===== config.mk =====
export PLATFORM = asap7
export DESIGN_NAME = bus_arbiter_3_to_1_flat
export DESIGN_NICKNAME = d
export VERILOG_FILES = /design/src/rtl/bus_arbiter_3_to_1_pkg.sv /design/src/rtl/bus_arbiter_3_to_1_if.sv /design/src/rtl/bus_arbiter_3_to_1_rr_pick_3.sv /design/src/rtl/bus_arbiter_3_to_1.sv /design/src/flat_wrapper.sv
export SDC_FILE = /design/constraint.sdc
export NUM_CORES = 1
export LEC_CHECK = 0
export BUFFER_PORTS_ARGS = -buffer_cell BUFx2_ASAP7_75t_R
export CORE_MARGIN = 2
export CORE_UTILIZATION = 40
export CORNER = TC
export DETAILED_ROUTE_END_ITERATION = 6
export GPL_TIMING_DRIVEN = 0
export PLACE_DENSITY = 0.68
export SLEW_MARGIN = 20
export SYNTH_ARGS = -nofsm -noshare
export SYNTH_HDL_FRONTEND = slang
export SYNTH_SLANG_ARGS = --single-unit

===== constraint.sdc =====
# times in ps, capacitances in fF
create_clock -name clk -period 260 [get_ports clk]
set_input_delay 0 -clock clk [delete_from_list [all_inputs] [get_ports clk]]
set_output_delay 0 -clock clk [all_outputs]
set_load 0.5 [all_outputs]

===== src/rtl/bus_arbiter_3_to_1_pkg.sv =====
// Shared constants for the 3-to-1 round-robin bus arbiter:
// FSM state codes, selector codes and port indices.
package bus_arbiter_3_to_1_pkg;

  localparam logic [1:0] S_IDLE    = 2'd0;
  localparam logic [1:0] S_BUSY    = 2'd1;
  localparam logic [1:0] S_RELEASE = 2'd2;

  localparam logic [1:0] SEL_IDLE  = 2'b11;
  localparam logic [1:0] PORT0     = 2'd0;
  localparam logic [1:0] PORT1     = 2'd1;
  localparam logic [1:0] PORT2     = 2'd2;

  // The idle selector code maps to no grant, which keeps Grant_o one-hot-or-zero.
  function automatic logic [2:0] onehot3(input logic [1:0] idx);
    case (idx)
      PORT0:   return 3'b001;
      PORT1:   return 3'b010;
      PORT2:   return 3'b100;
      default: return 3'b000;
    endcase
  endfunction

endpackage


===== src/rtl/bus_arbiter_3_to_1_if.sv =====
// Requester/resource-side bundle of the arbiter: requests and completion in,
// grant, mux selector and status out.
interface bus_arbiter_3_to_1_if;

  logic [2:0] Req_i;
  logic       Done_i;
  logic [2:0] Grant_o;
  logic [1:0] Selector_o;
  logic       Busy_o;
  logic       Timeout_o;

  modport slave (
    input  Req_i, Done_i,
    output Grant_o, Selector_o, Busy_o, Timeout_o
  );

  modport master (
    output Req_i, Done_i,
    input  Grant_o, Selector_o, Busy_o, Timeout_o
  );

endinterface


===== src/rtl/bus_arbiter_3_to_1_rr_pick_3.sv =====
// Combinational round-robin picker: searches lastPtr+1, +2, +3 (mod 3)
// and returns the first requesting port.
module rr_pick_3
  import bus_arbiter_3_to_1_pkg::*;
(
  input  logic [2:0] req_i,
  input  logic [1:0] lastPtr_i,
  output logic       valid_o,
  output logic [1:0] win_o
);

  always_comb begin
    valid_o = |req_i;
    win_o   = PORT0;
    case (lastPtr_i)
      PORT0: begin
        if      (req_i[1]) win_o = PORT1;
        else if (req_i[2]) win_o = PORT2;
        else               win_o = PORT0;
      end
      PORT1: begin
        if      (req_i[2]) win_o = PORT2;
        else if (req_i[0]) win_o = PORT0;
        else               win_o = PORT1;
      end
      default: begin
        if      (req_i[0]) win_o = PORT0;
        else if (req_i[1]) win_o = PORT1;
        else               win_o = PORT2;
      end
    endcase
  end

endmodule


===== src/rtl/bus_arbiter_3_to_1.sv =====
// Round-robin arbiter sharing one resource between three requesters, with
// registered one-hot grant, mux selector, busy status and hold timeout.
module bus_arbiter_3_to_1
  import bus_arbiter_3_to_1_pkg::*;
#(
  parameter int MAX_HOLD = 16,
  parameter int CNT_W    = 5
) (
  input  logic                   clk,
  input  logic                   reset,
  bus_arbiter_3_to_1_if.slave    bus
);

  localparam logic [CNT_W-1:0] HOLD_LAST = CNT_W'(MAX_HOLD - 1);

  logic [1:0]       state_q,   state_d;
  logic [2:0]       grant_q,   grant_d;
  logic [1:0]       sel_q,     sel_d;
  logic             busy_q,    busy_d;
  logic             timeout_q, timeout_d;
  logic [CNT_W-1:0] holdCnt_q, holdCnt_d;
  logic [1:0]       lastPtr_q, lastPtr_d;
  logic             releaseGrant;
  logic             pickValid;
  logic [1:0]       pickWin;

  rr_pick_3 uPick (
    .req_i     (bus.Req_i),
    .lastPtr_i (lastPtr_q),
    .valid_o   (pickValid),
    .win_o     (pickWin)
  );

  // Owner withdrawal is detected through the grant mask, so no index decode is needed.
  always_comb begin
    state_d      = state_q;
    grant_d      = grant_q;
    sel_d        = sel_q;
    busy_d       = busy_q;
    timeout_d    = 1'b0;
    holdCnt_d    = holdCnt_q;
    lastPtr_d    = lastPtr_q;
    releaseGrant = 1'b0;
    case (state_q)
      S_IDLE: begin
        if (pickValid) begin
          state_d   = S_BUSY;
          grant_d   = onehot3(pickWin);
          sel_d     = pickWin;
          busy_d    = 1'b1;
          holdCnt_d = '0;
          lastPtr_d = pickWin;
        end
      end
      S_BUSY: begin
        if (bus.Done_i) begin
          releaseGrant = 1'b1;
        end else if (~|(grant_q & bus.Req_i)) begin
          releaseGrant = 1'b1;
        end else if (holdCnt_q == HOLD_LAST) begin
          releaseGrant = 1'b1;
          timeout_d    = 1'b1;
        end else if (holdCnt_q < HOLD_LAST) begin
          holdCnt_d = holdCnt_q + CNT_W'(1);
        end
      end
      S_RELEASE: state_d = S_IDLE;
      default:   state_d = S_IDLE;
    endcase
    if (releaseGrant) begin
      state_d   = S_RELEASE;
      grant_d   = 3'b000;
      sel_d     = SEL_IDLE;
      busy_d    = 1'b0;
      holdCnt_d = '0;
    end
  end

  always_ff @(posedge clk or posedge reset) begin
    if (reset) begin
      state_q   <= S_IDLE;
      grant_q   <= 3'b000;
      sel_q     <= SEL_IDLE;
      busy_q    <= 1'b0;
      timeout_q <= 1'b0;
      holdCnt_q <= '0;
      lastPtr_q <= PORT2;
    end else begin
      state_q   <= state_d;
      grant_q   <= grant_d;
      sel_q     <= sel_d;
      busy_q    <= busy_d;
      timeout_q <= timeout_d;
      holdCnt_q <= holdCnt_d;
      lastPtr_q <= lastPtr_d;
    end
  end

  assign bus.Grant_o    = grant_q;
  assign bus.Selector_o = sel_q;
  assign bus.Busy_o     = busy_q;
  assign bus.Timeout_o  = timeout_q;

endmodule


===== src/flat_wrapper.sv =====
// flat-port wrapper written by rule: the top's interface ports become plain ports
module bus_arbiter_3_to_1_flat import bus_arbiter_3_to_1_pkg::*;
#(
  parameter int MAX_HOLD = 16,
  parameter int CNT_W    = 5
)
  (clk, reset, bus_Req_i, bus_Done_i, bus_Grant_o, bus_Selector_o, bus_Busy_o, bus_Timeout_o);
  bus_arbiter_3_to_1_if bus_i ();
  input  logic clk;
  input  logic reset;
  input wire logic [$bits(bus_i.Req_i)-1:0] bus_Req_i;
  input wire logic [$bits(bus_i.Done_i)-1:0] bus_Done_i;
  output wire logic [$bits(bus_i.Grant_o)-1:0] bus_Grant_o;
  output wire logic [$bits(bus_i.Selector_o)-1:0] bus_Selector_o;
  output wire logic [$bits(bus_i.Busy_o)-1:0] bus_Busy_o;
  output wire logic [$bits(bus_i.Timeout_o)-1:0] bus_Timeout_o;
  assign bus_i.Req_i = bus_Req_i;
  assign bus_i.Done_i = bus_Done_i;
  assign bus_Grant_o = bus_i.Grant_o;
  assign bus_Selector_o = bus_i.Selector_o;
  assign bus_Busy_o = bus_i.Busy_o;
  assign bus_Timeout_o = bus_i.Timeout_o;
  bus_arbiter_3_to_1 #(.MAX_HOLD(MAX_HOLD), .CNT_W(CNT_W)) u_core (.clk(clk), .reset(reset), .bus(bus_i));
endmodule

==> impl_metrics.env, run 1 <==
export IMPL_dp_hpwl_um=196
export IMPL_slowest_delay_ps=77
export IMPL_m2_usage_pct=6.30
export IMPL_ctsResizeCount=0
export IMPL_p_sw_mw=0.124
export IMPL_finalPower_mw=0.313
export IMPL_seqPwrFrac_pct=35.1
export IMPL_cp_required_ps=289
export IMPL_ant_nets=0
export IMPL_max_slew_margin_pct=55.8
export IMPL_vias_per_cell=5.86
export IMPL_cts_tree="built"
export IMPL_worstMarginPinSlew_ps=141
export IMPL_seq_area_frac_synth_pct=45.8
export IMPL_die_height_um=9.76
export IMPL_numCtsBuffers=3
export IMPL_yosys_register_bits=16
export IMPL_via_count=967
export IMPL_synthArstFlopShare_pct=100
export IMPL_worstReg2RegStart="u_core.state_q[0]$_DFFE_PP0P_"
export IMPL_synth_area_um2=13.3
export IMPL_cts_setup_buffers=0
export IMPL_ys_types=27
export IMPL_fp_coreArea_um2=30.6
export IMPL_grt_max_degree=17
export IMPL_crit_type="reg2reg"
export IMPL_synth_main_ff_cell="DFFASRHQNx1"
export IMPL_gp_congestion=0.503
export IMPL_antenna_cells=0
export IMPL_tns_ps=0
export IMPL_syn2layout_area_growth_pct=22.6
export IMPL_worst_ir_drop_vdd_v=0.00843
export IMPL_fin_crit_sh_pct=89.0
export IMPL_overflow=0
export IMPL_worstPathMaxFanout=5
export IMPL_max_cap_violations=0
export IMPL_portBuffers=12
export IMPL_clk_pin_slew_worst_paths_ps=27
export IMPL_cts_sinks=16
export IMPL_m3_usage_pct=5.86
export IMPL_die_area_um2=95.2
export IMPL_avgSynthCellArea_um2=0.141
export IMPL_timing_final_crit_period_ps=231
export IMPL_pre_cts_ws_ps=31.1
export IMPL_wl_per_cell_um=1.45
export IMPL_skew_ps=3.16
export IMPL_synth_cells=94
export IMPL_row_count=20
export IMPL_m4_usage_pct=1.46
export IMPL_whs_ps=1.65
export IMPL_worstSetupStartpoint="u_core.state_q[0]$_DFFE_PP0P_"
export IMPL_drv_slew=0
export IMPL_dr_pass1_iters=3
export IMPL_rsz0062_at_grt="false"
export IMPL_htreeDepth=1
export IMPL_drt_initial_drc_count=14
export IMPL_status="completed"
export IMPL_drive_gt1_share_pct=36.0
export IMPL_hold_violations=0
export IMPL_gr_usage_all_layers_pct=3.06
export IMPL_max_freq_ghz=4.32
export IMPL_setup_slack_ps=28.6
export IMPL_n_fill_cell=182
export IMPL_top_usage_layer="M2"
export IMPL_holdCritPathClass="in2async"
export IMPL_grt_pass1_vias=877
export IMPL_clkPwrFrac_pct=10.6
export IMPL_p_int_mw=0.188
export IMPL_start_util_pct=43.3
export IMPL_die_w_um=9.76
export IMPL_grt_pass1_wl_um=389
export IMPL_cts_path_max_buffers=2
export IMPL_pin_count=13
export IMPL_p_sw_share_pct=39.8
export IMPL_drc=0
export IMPL_power_frac_comb_pct=54.2
export IMPL_cp_data_arrival_time_ps=260
export IMPL_root_buffer="BUFx2"
export IMPL_leakagePower_nw=9.76
export IMPL_nets=133
export IMPL_finalSetupViolations=0
export IMPL_critPathCaptureType="flop"
export IMPL_totalWireLength_um=239
export IMPL_start_kind="flop"
export IMPL_cpMaxStageDelayCell="DFFASRHQNx1"
export IMPL_path_cells="INVx1 > AND3x1 > AND5x1 > AO21x1"
export IMPL_power_density_mw_per_mm2=19300
export IMPL_yosys_warnings=1
export IMPL_clock_latency_ps=43
cell type report:
cell class	count	area (um^2)	share of cell area [%]
inverter	22	1.04	6.37
buffer	1	0.0729	0.449
tie	16	0.700	4.31
tap	40	1.17	7.18
multi-input combinational	54	6.04	37.2
timing repair buffer	13	0.948	5.83
sequential	16	6.07	37.3
clock buffer	3	0.219	1.35
synthesized netlist by cell type, types with 2 or more instances:
cell / instances / share of area, %
INVx1: 18 / 5.9
DFFASRHQNx1: 16 / 46
AND2x2: 7 / 4.6
OA21x2: 7 / 5.4
AO21x1: 5 / 3.3
AND3x1: 3 / 2.0
AO31x2: 3 / 5.3
INVx2: 3 / 1.3
NAND2x1: 3 / 2.0
NOR2x1: 3 / 2.0
OA211x2: 3 / 2.6
AND4x1: 2 / 1.5
AND5x1: 2 / 1.8
NAND3x1: 2 / 2.4
OAI21x1: 2 / 1.8
OR3x1: 2 / 1.3
OR3x2: 2 / 1.5
OR4x1: 2 / 1.5
registers in the layout, indices dropped and copies added (netlist names):
register	flops
u_core.holdCnt_q	5
u_core.bus.Grant_o	3
u_core.bus.Selector_o	2
u_core.lastPtr_q	2
u_core.state_q	2
u_core.bus.Busy_o	1
u_core.bus.Timeout_o	1
layer usage:
layer	wire, um	part of all wire (%)
M3	118	49
M7	0	0
M4	20	8.4
M6	0	0
M2	91	38
M5	9	3.8
worst max-delay path, delay by kind of cell, from the launching register on:
kind,cells,cell delay [ps]
DFF,1,77
AOI/OAI and AO/OA,1,18
buffers and inverters,1,35
and+or+nand+nor,2,87
final timing paths:
path                            cells past startpoint  slack (ps)                               to
worst max-delay path                                4          29  u_core.holdCnt_q[0]$_DFFE_PP0P_
worst min-delay path                                3           2  u_core.lastPtr_q[0]$_DFFE_PP0P_
worst max register to register                      4          29  u_core.holdCnt_q[0]$_DFFE_PP0P_
worst min register to register                      2          71    u_core.bus.Busy_o$_DFFE_PP0P_
max in group asynchronous                           3         192  u_core.lastPtr_q[1]$_DFFE_PP1P_
min in group clk                                    4           7  u_core.holdCnt_q[1]$_DFFE_PP0P_
repair_timing:
action / 4_1_cts / 5_1_grt
hold buffers: 1 / 0
endpoints found under the setup margin: 0 / 0
endpoints found under the hold margin: 13 / 0
power by group through the flow:
stage	sequential [mW]	clock [mW]	combinational (mW)
3_5_place_dp	0.112	0	0.169
4_1_cts	0.110	0.0339	0.170
3_3_place_gp	0.111	0	0.168
6_report	0.110	0.0333	0.170
5_1_grt	0.112	0.0356	0.178
2_1_floorplan	0.109	0	0.140
cells in the final DEF (no fill, tap or decap):
cell	n
AO31x2	3
INVx3	1
OR5x1	1
INVx1	18
AND5x1	2
AND2x2	7
AOI22x1	1
BUFx2	17
NOR2x1	3
OAI21x1	2
AO22x1	1
AO222x2	1
AO21x1	5
AND4x1	2
OR4x1	2
AND3x1	3
OR3x1	2
AO32x1	1
NAND2x1	3
OA211x2	3
OR3x2	2
DFFASRHQNx1	16
NAND3x1	2
OA21x2	7
TIEHIx1	16
INVx2	3
OA222x2	1
per-stage QoR:
step | util (%) | cell area, um^2 | instances
after floorplan | - | 13.9 | 109
after global placement | 52.1 | 16.0 | 161
after detailed placement | 52.1 | 16.0 | 161
after CTS | 53.0 | 16.2 | 165
after global routing | 53.0 | 16.2 | 165
final | 53.0 | 16.2 | 165
logic make-up after synthesis:
logic type             Yosys count  synth area share [%]
DFF                             16                  45.8
AOI/OAI and AO/OA               25                  24.0
and+or+nand+nor                 29                  21.6
other                            1                 0.330
buffers and inverters           23                  8.36
Power figures use the tool's default switching activity.
==> inputs of run 2 (changes only) <==
BUFFER_PORTS_ARGS = not set   (was -buffer_cell BUFx2_ASAP7_75t_R)
CORE_MARGIN = 1   (was 2)
DONT_BUFFER_PORTS = 1   (was not set)
PLACE_DENSITY = 0.65   (was 0.68)
==> run 2 against run 1 <==
Core utilization is 3.3 points lower. Critical endpoint is now u_core.holdCnt_q[3]$_DFFE_PP0P_. Cell area is 0.54% lower. Flip-flop and latch count stayed put. Cell count stayed put. Largest power group unchanged.
==> impl_metrics.env, run 2 (synthesis gave the netlist of run 1 again) <==
export IMPL_status="completed"
export IMPL_reg2reg_depth=4
export IMPL_drv_slew=0
export IMPL_leakagePower_nw=9.50
export IMPL_cts_path_max_buffers=2
export IMPL_pin_count=13
export IMPL_max_cap_violations=0
export IMPL_hold_depth=4
export IMPL_timing_final_crit_period_ps=232
export IMPL_hold_violations=0
export IMPL_cts_hold_buffers=11
export IMPL_cp_required_ps=287
export IMPL_overflow=0
export IMPL_cp_data_arrival_time_ps=259
export IMPL_crit_type="reg2reg"
export IMPL_start_kind="flop"
export IMPL_numCtsBuffers=3
export IMPL_max_freq_ghz=4.32
export IMPL_skew_ps=3.33
export IMPL_worstSetupStartpoint="u_core.state_q[0]$_DFFE_PP0P_"
export IMPL_slowest_delay_ps=78
export IMPL_gp_congestion=0.506
export IMPL_via_count=963
export IMPL_tns_ps=0
export IMPL_die_height_um=7.76
export IMPL_rsz0062_at_grt="false"
export IMPL_vias_per_cell=5.84
export IMPL_dp_hpwl_um=181
export IMPL_grt_max_degree=14
export IMPL_portBuffers=0
export IMPL_final_common_cell="INVx1"
export IMPL_fin_crit_sh_pct=89.1
export IMPL_dr_pass1_iters=2
export IMPL_drt_initial_drc_count=22
export IMPL_cpMaxStageDelayCell="DFFASRHQNx1"
export IMPL_row_count=21
export IMPL_holdCritPathClass="in2reg"
export IMPL_setup_slack_ps=28.4
export IMPL_final_cell_mix="INVx1, DFFASRHQNx1, TIEHIx1, BUFx2"
export IMPL_worstSetupEndpoint="u_core.holdCnt_q[3]$_DFFE_PP0P_"
export IMPL_clock_latency_ps=44
export IMPL_worstMarginPinSlew_ps=64.2
export IMPL_totalWireLength_um=257
export IMPL_drive_gt1_share_pct=35.0
export IMPL_die_w_um=7.76
export IMPL_cts_sinks=16
export IMPL_die_area_um2=60.2
export IMPL_finalSetupViolations=0
export IMPL_grt_pass1_wl_um=417
export IMPL_max_slew_margin_pct=79.9
export IMPL_htreeDepth=1
export IMPL_fp_coreArea_um2=32.5
export IMPL_cts_setup_buffers=0
export IMPL_nets=131
export IMPL_power_density_mw_per_mm2=19000
export IMPL_r2r_end="u_core.holdCnt_q[3]$_DFFE_PP0P_"
export IMPL_start_util_pct=40.8
export IMPL_ctsResizeCount=0
export IMPL_clk_pin_slew_worst_paths_ps=28
export IMPL_worstReg2RegStart="u_core.state_q[0]$_DFFE_PP0P_"
export IMPL_cts_tree="built"
export IMPL_worstPathMaxFanout=5
export IMPL_syn2layout_area_growth_pct=21.9
export IMPL_worst_ir_drop_vdd_v=0.00875
export IMPL_top_register="u_core.holdCnt_q"
export IMPL_grt_pass1_vias=941
export IMPL_pre_cts_ws_ps=33.2
export IMPL_drc=0
export IMPL_antenna_cells=0
export IMPL_root_buffer="BUFx2"
export IMPL_wl_per_cell_um=1.56
export IMPL_largest_register_ffs=5
export IMPL_reg2reg_setup_slack_ps=28
export IMPL_path_cells="INVx1 > OA21x2 > AND5x1 > AO22x1"
export IMPL_whs_ps=2.21
export IMPL_critPathCaptureType="flop"
export IMPL_ant_nets=0
export IMPL_gr_usage_all_layers_pct=5.65
-- run 2: cell count changes in the layout (fill, tap and decap cells not counted), sizes merged --
cell / change
BUF: -2
-- run 2: how the worst min path moves through the flow --
stage | start | endpoint | slack (ps)
after floorplan | reset | u_core.bus.Busy_o$_DFFE_PP0P_ | 13
after global placement | reset | u_core.holdCnt_q[4]$_DFFE_PP0P_ | 21
after detailed placement | reset | u_core.state_q[1]$_DFFE_PP0P_ | 21
after CTS | bus_Req_i[2] | u_core.lastPtr_q[1]$_DFFE_PP1P_ | 0.5
after global routing | bus_Req_i[2] | u_core.lastPtr_q[1]$_DFFE_PP1P_ | 1
final | bus_Req_i[2] | u_core.lastPtr_q[1]$_DFFE_PP1P_ | 2
-- run 2: layout make-up --
type                            instances  area (um^2)
Inverter                               22         1.04
Multi-Input combinational cell         54         6.04
Clock buffer                            3        0.219
Buffer                                  1       0.0729
Tap cell                               42         1.22
Tie cell                               16        0.700
Sequential cell                        16         6.07
Fill cell                             184         16.3
Timing Repair Buffer                   11        0.802
-- run 2: power by group --
part / total (mW) / switching, mW / internal [mW]
sequential: 0.109 / 0.0167 / 0.0928
combinational: 0.163 / 0.0847 / 0.0782
clock: 0.0344 / 0.0224 / 0.0120
-- run 2: per-layer routing --
metal,routed length [um],vias to the layer above,GRT usage [%]
M7,0,-,0
M6,0,0,0
M5,13,0,2.25
M4,17,13,1.75
M3,130,44,12.0
M2,95,539,11.6
M1,-,367,-
-- run 2: worst max-delay path, delay by kind of cell (launching register included) --
kind	cells	cell delay (ps)
buf+inv	1	34
simple gates	1	42
flops	1	78
compound gates	2	61
-- run 2: per-stage QoR --
stage	power (mW)	util, %	std cells	instance area, um^2
after floorplan	0.249	-	109	13.9
after global placement	0.264	46.6	151	15.1
after detailed placement	0.266	46.6	151	15.1
after CTS	0.308	49.8	165	16.2
after global routing	0.320	49.8	165	16.2
final	0.307	49.8	165	16.2
==> inputs of run 3 (changes only) <==
CTS_BUF_LIST = BUFx4_ASAP7_75t_R BUFx8_ASAP7_75t_R   (was not set)
PLACE_DENSITY = not set   (was 0.65)
SETUP_SLACK_MARGIN = 30.0   (was not set)
==> run 3 against run 2 <==
Combinational power hardly changed. Via count is 2.3% higher. First-iteration DRC count is 59% higher. Clock power is 23% higher. Sequential power hardly changed. Routed wire length is 1.9% lower. Critical path depth stayed put. Flip-flop and latch count stayed put. Maximum frequency is 6.1% higher. Core utilization is 1.1 points higher.
==> impl_metrics.env, run 3 (synthesis gave the netlist of run 1 again) <==
export IMPL_pre_cts_ws_ps=35.4
export IMPL_dpl_cell_count=151
export IMPL_skew_ps=2.34
export IMPL_slowest_delay_ps=77
export IMPL_worstMarginPinSlew_ps=59.5
export IMPL_status="completed"
export IMPL_finalPower_mw=0.319
export IMPL_wl_per_cell_um=1.50
export IMPL_pin_count=13
export IMPL_worst_path_buf_inv=1
export IMPL_fin_crit_sh_pct=83.9
export IMPL_die_w_um=7.76
export IMPL_totalWireLength_um=252
export IMPL_gr_usage_all_layers_pct=5.60
export IMPL_holdCritPathClass="in2reg"
export IMPL_worst_ir_drop_vdd_v=0.00955
export IMPL_cts_path_max_buffers=2
export IMPL_cp_required_ps=292
export IMPL_dp_hpwl_um=182
export IMPL_drc=0
export IMPL_finalSetupViolations=0
export IMPL_overflow=0
export IMPL_stdcell_count=168
export IMPL_dr_pass1_iters=4
export IMPL_max_freq_ghz=4.58
export IMPL_grt_pass1_wl_um=416
export IMPL_cts_sinks=16
export IMPL_root_buffer="BUFx4"
export IMPL_syn2layout_area_growth_pct=24.5
export IMPL_start_util_pct=40.8
export IMPL_die_height_um=7.76
export IMPL_cp_data_arrival_time_ps=251
export IMPL_cpMaxStageDelayCell="DFFASRHQNx1"
export IMPL_numCtsBuffers=3
export IMPL_worstPathMaxFanout=5
export IMPL_nets=134
export IMPL_drive_gt1_share_pct=37.3
export IMPL_grt_max_degree=14
export IMPL_ant_nets=0
export IMPL_gp_congestion=0.471
export IMPL_row_count=21
export IMPL_clock_latency_ps=49
export IMPL_cp_top_family="flip-flops"
export IMPL_drv_slew=0
export IMPL_max_cap_violations=0
export IMPL_final_cell_mix="INVx1, DFFASRHQNx1, TIEHIx1, BUFx2"
export IMPL_setup_slack_ps=41.8
export IMPL_antenna_cells=0
export IMPL_max_slew_margin_pct=81.4
export IMPL_top_register="u_core.holdCnt_q"
export IMPL_grt_pass1_vias=908
export IMPL_final_common_cell="INVx1"
export IMPL_vias_per_cell=5.86
export IMPL_leakagePower_nw=10.2
export IMPL_path_cells="INVx2 > OA21x2 > AND5x1 > AO22x1"
export IMPL_die_area_um2=60.2
export IMPL_hold_violations=0
export IMPL_crit_type="reg2reg"
export IMPL_fp_coreArea_um2=32.5
export IMPL_clk_pin_slew_worst_paths_ps=19
export IMPL_htreeDepth=1
export IMPL_timing_final_crit_period_ps=218
export IMPL_portBuffers=0
export IMPL_rsz0062_at_grt="false"
export IMPL_largest_register_ffs=5
export IMPL_fin_util_pct=50.9
export IMPL_tns_ps=0
export IMPL_via_count=985
export IMPL_cts_tree="built"
export IMPL_start_kind="flop"
export IMPL_drt_initial_drc_count=35
export IMPL_critPathCaptureType="flop"
export IMPL_power_density_mw_per_mm2=19300
## run 3: changes by cell type in the layout (fill, tap and decap cells not counted)
cell   delta
BUFx4     +3
INVx1     -1
BUFx2     -2
INVx2     +1
BUFx3     +2
## run 3: final timing paths
path / to / start / slack (ps) / cells after the start
max: u_core.holdCnt_q[3]$_DFFE_PP0P_ / u_core.state_q[0]$_DFFE_PP0P_ / 42 / 4
min: u_core.holdCnt_q[4]$_DFFE_PP0P_ / bus_Done_i / 2 / 4
max reg2reg: u_core.holdCnt_q[3]$_DFFE_PP0P_ / u_core.state_q[0]$_DFFE_PP0P_ / 42 / 4
min reg2reg: u_core.bus.Busy_o$_DFFE_PP0P_ / u_core.bus.Busy_o$_DFFE_PP0P_ / 73 / 2
max in group asynchronous: u_core.bus.Grant_o[0]$_DFFE_PP0P_ / reset / 227 / 5
min in group asynchronous: u_core.bus.Selector_o[1]$_DFFE_PP1P_ / reset / 4 / 5
## run 3: stage by stage
step	cell area, um^2	hold WS (ps)
finish	16.5	2.46
CTS	16.3	1.33
global placement	15.1	21.5
global route	16.5	2.79
detailed placement	15.1	22.1
floorplan	13.9	13.0
## run 3: cell type report
class | count | area, um^2
Buffer | 1 | 0.0729
Sequential cell | 16 | 6.07
Tap cell | 42 | 1.22
Tie cell | 16 | 0.700
Timing Repair Buffer | 14 | 1.05
Fill cell | 173 | 16.0
Clock buffer | 3 | 0.306
Inverter | 22 | 1.05
Multi-Input combinational cell | 54 | 6.04
## run 3: power breakdown
| part | leakage, nW | switching, mW | total, mW | internal, mW |
|---|---|---|---|---|
| Clock | 0.358 | 0.0213 | 0.0422 | 0.0209 |
| Sequential | 2.56 | 0.0171 | 0.110 | 0.0931 |
| Combinational | 7.26 | 0.0860 | 0.166 | 0.0805 |
| Total | 10.2 | 0.124 | 0.319 | 0.195 |
## run 3: what timing repair did
action                                  CTS  global route
hold endpoints to repair                 28             0
setup buffers                             0             2
resized for setup                         0             1
endpoints found under the setup margin    0             3
hold buffers                             12             0
## run 3: per-layer routing
metal,track usage (%),vias to the layer above,wire length [um]
M7,0,-,0
M6,0,0,0
M5,1.96,0,8
M4,1.75,12,27
M3,11.3,64,129
M2,12.4,536,87
M1,-,373,-
## run 3: worst min-delay path: stages
cell     delay [ps]
BUFx2            15
OR4x1            21
OAI21x1          11
AND2x2           19
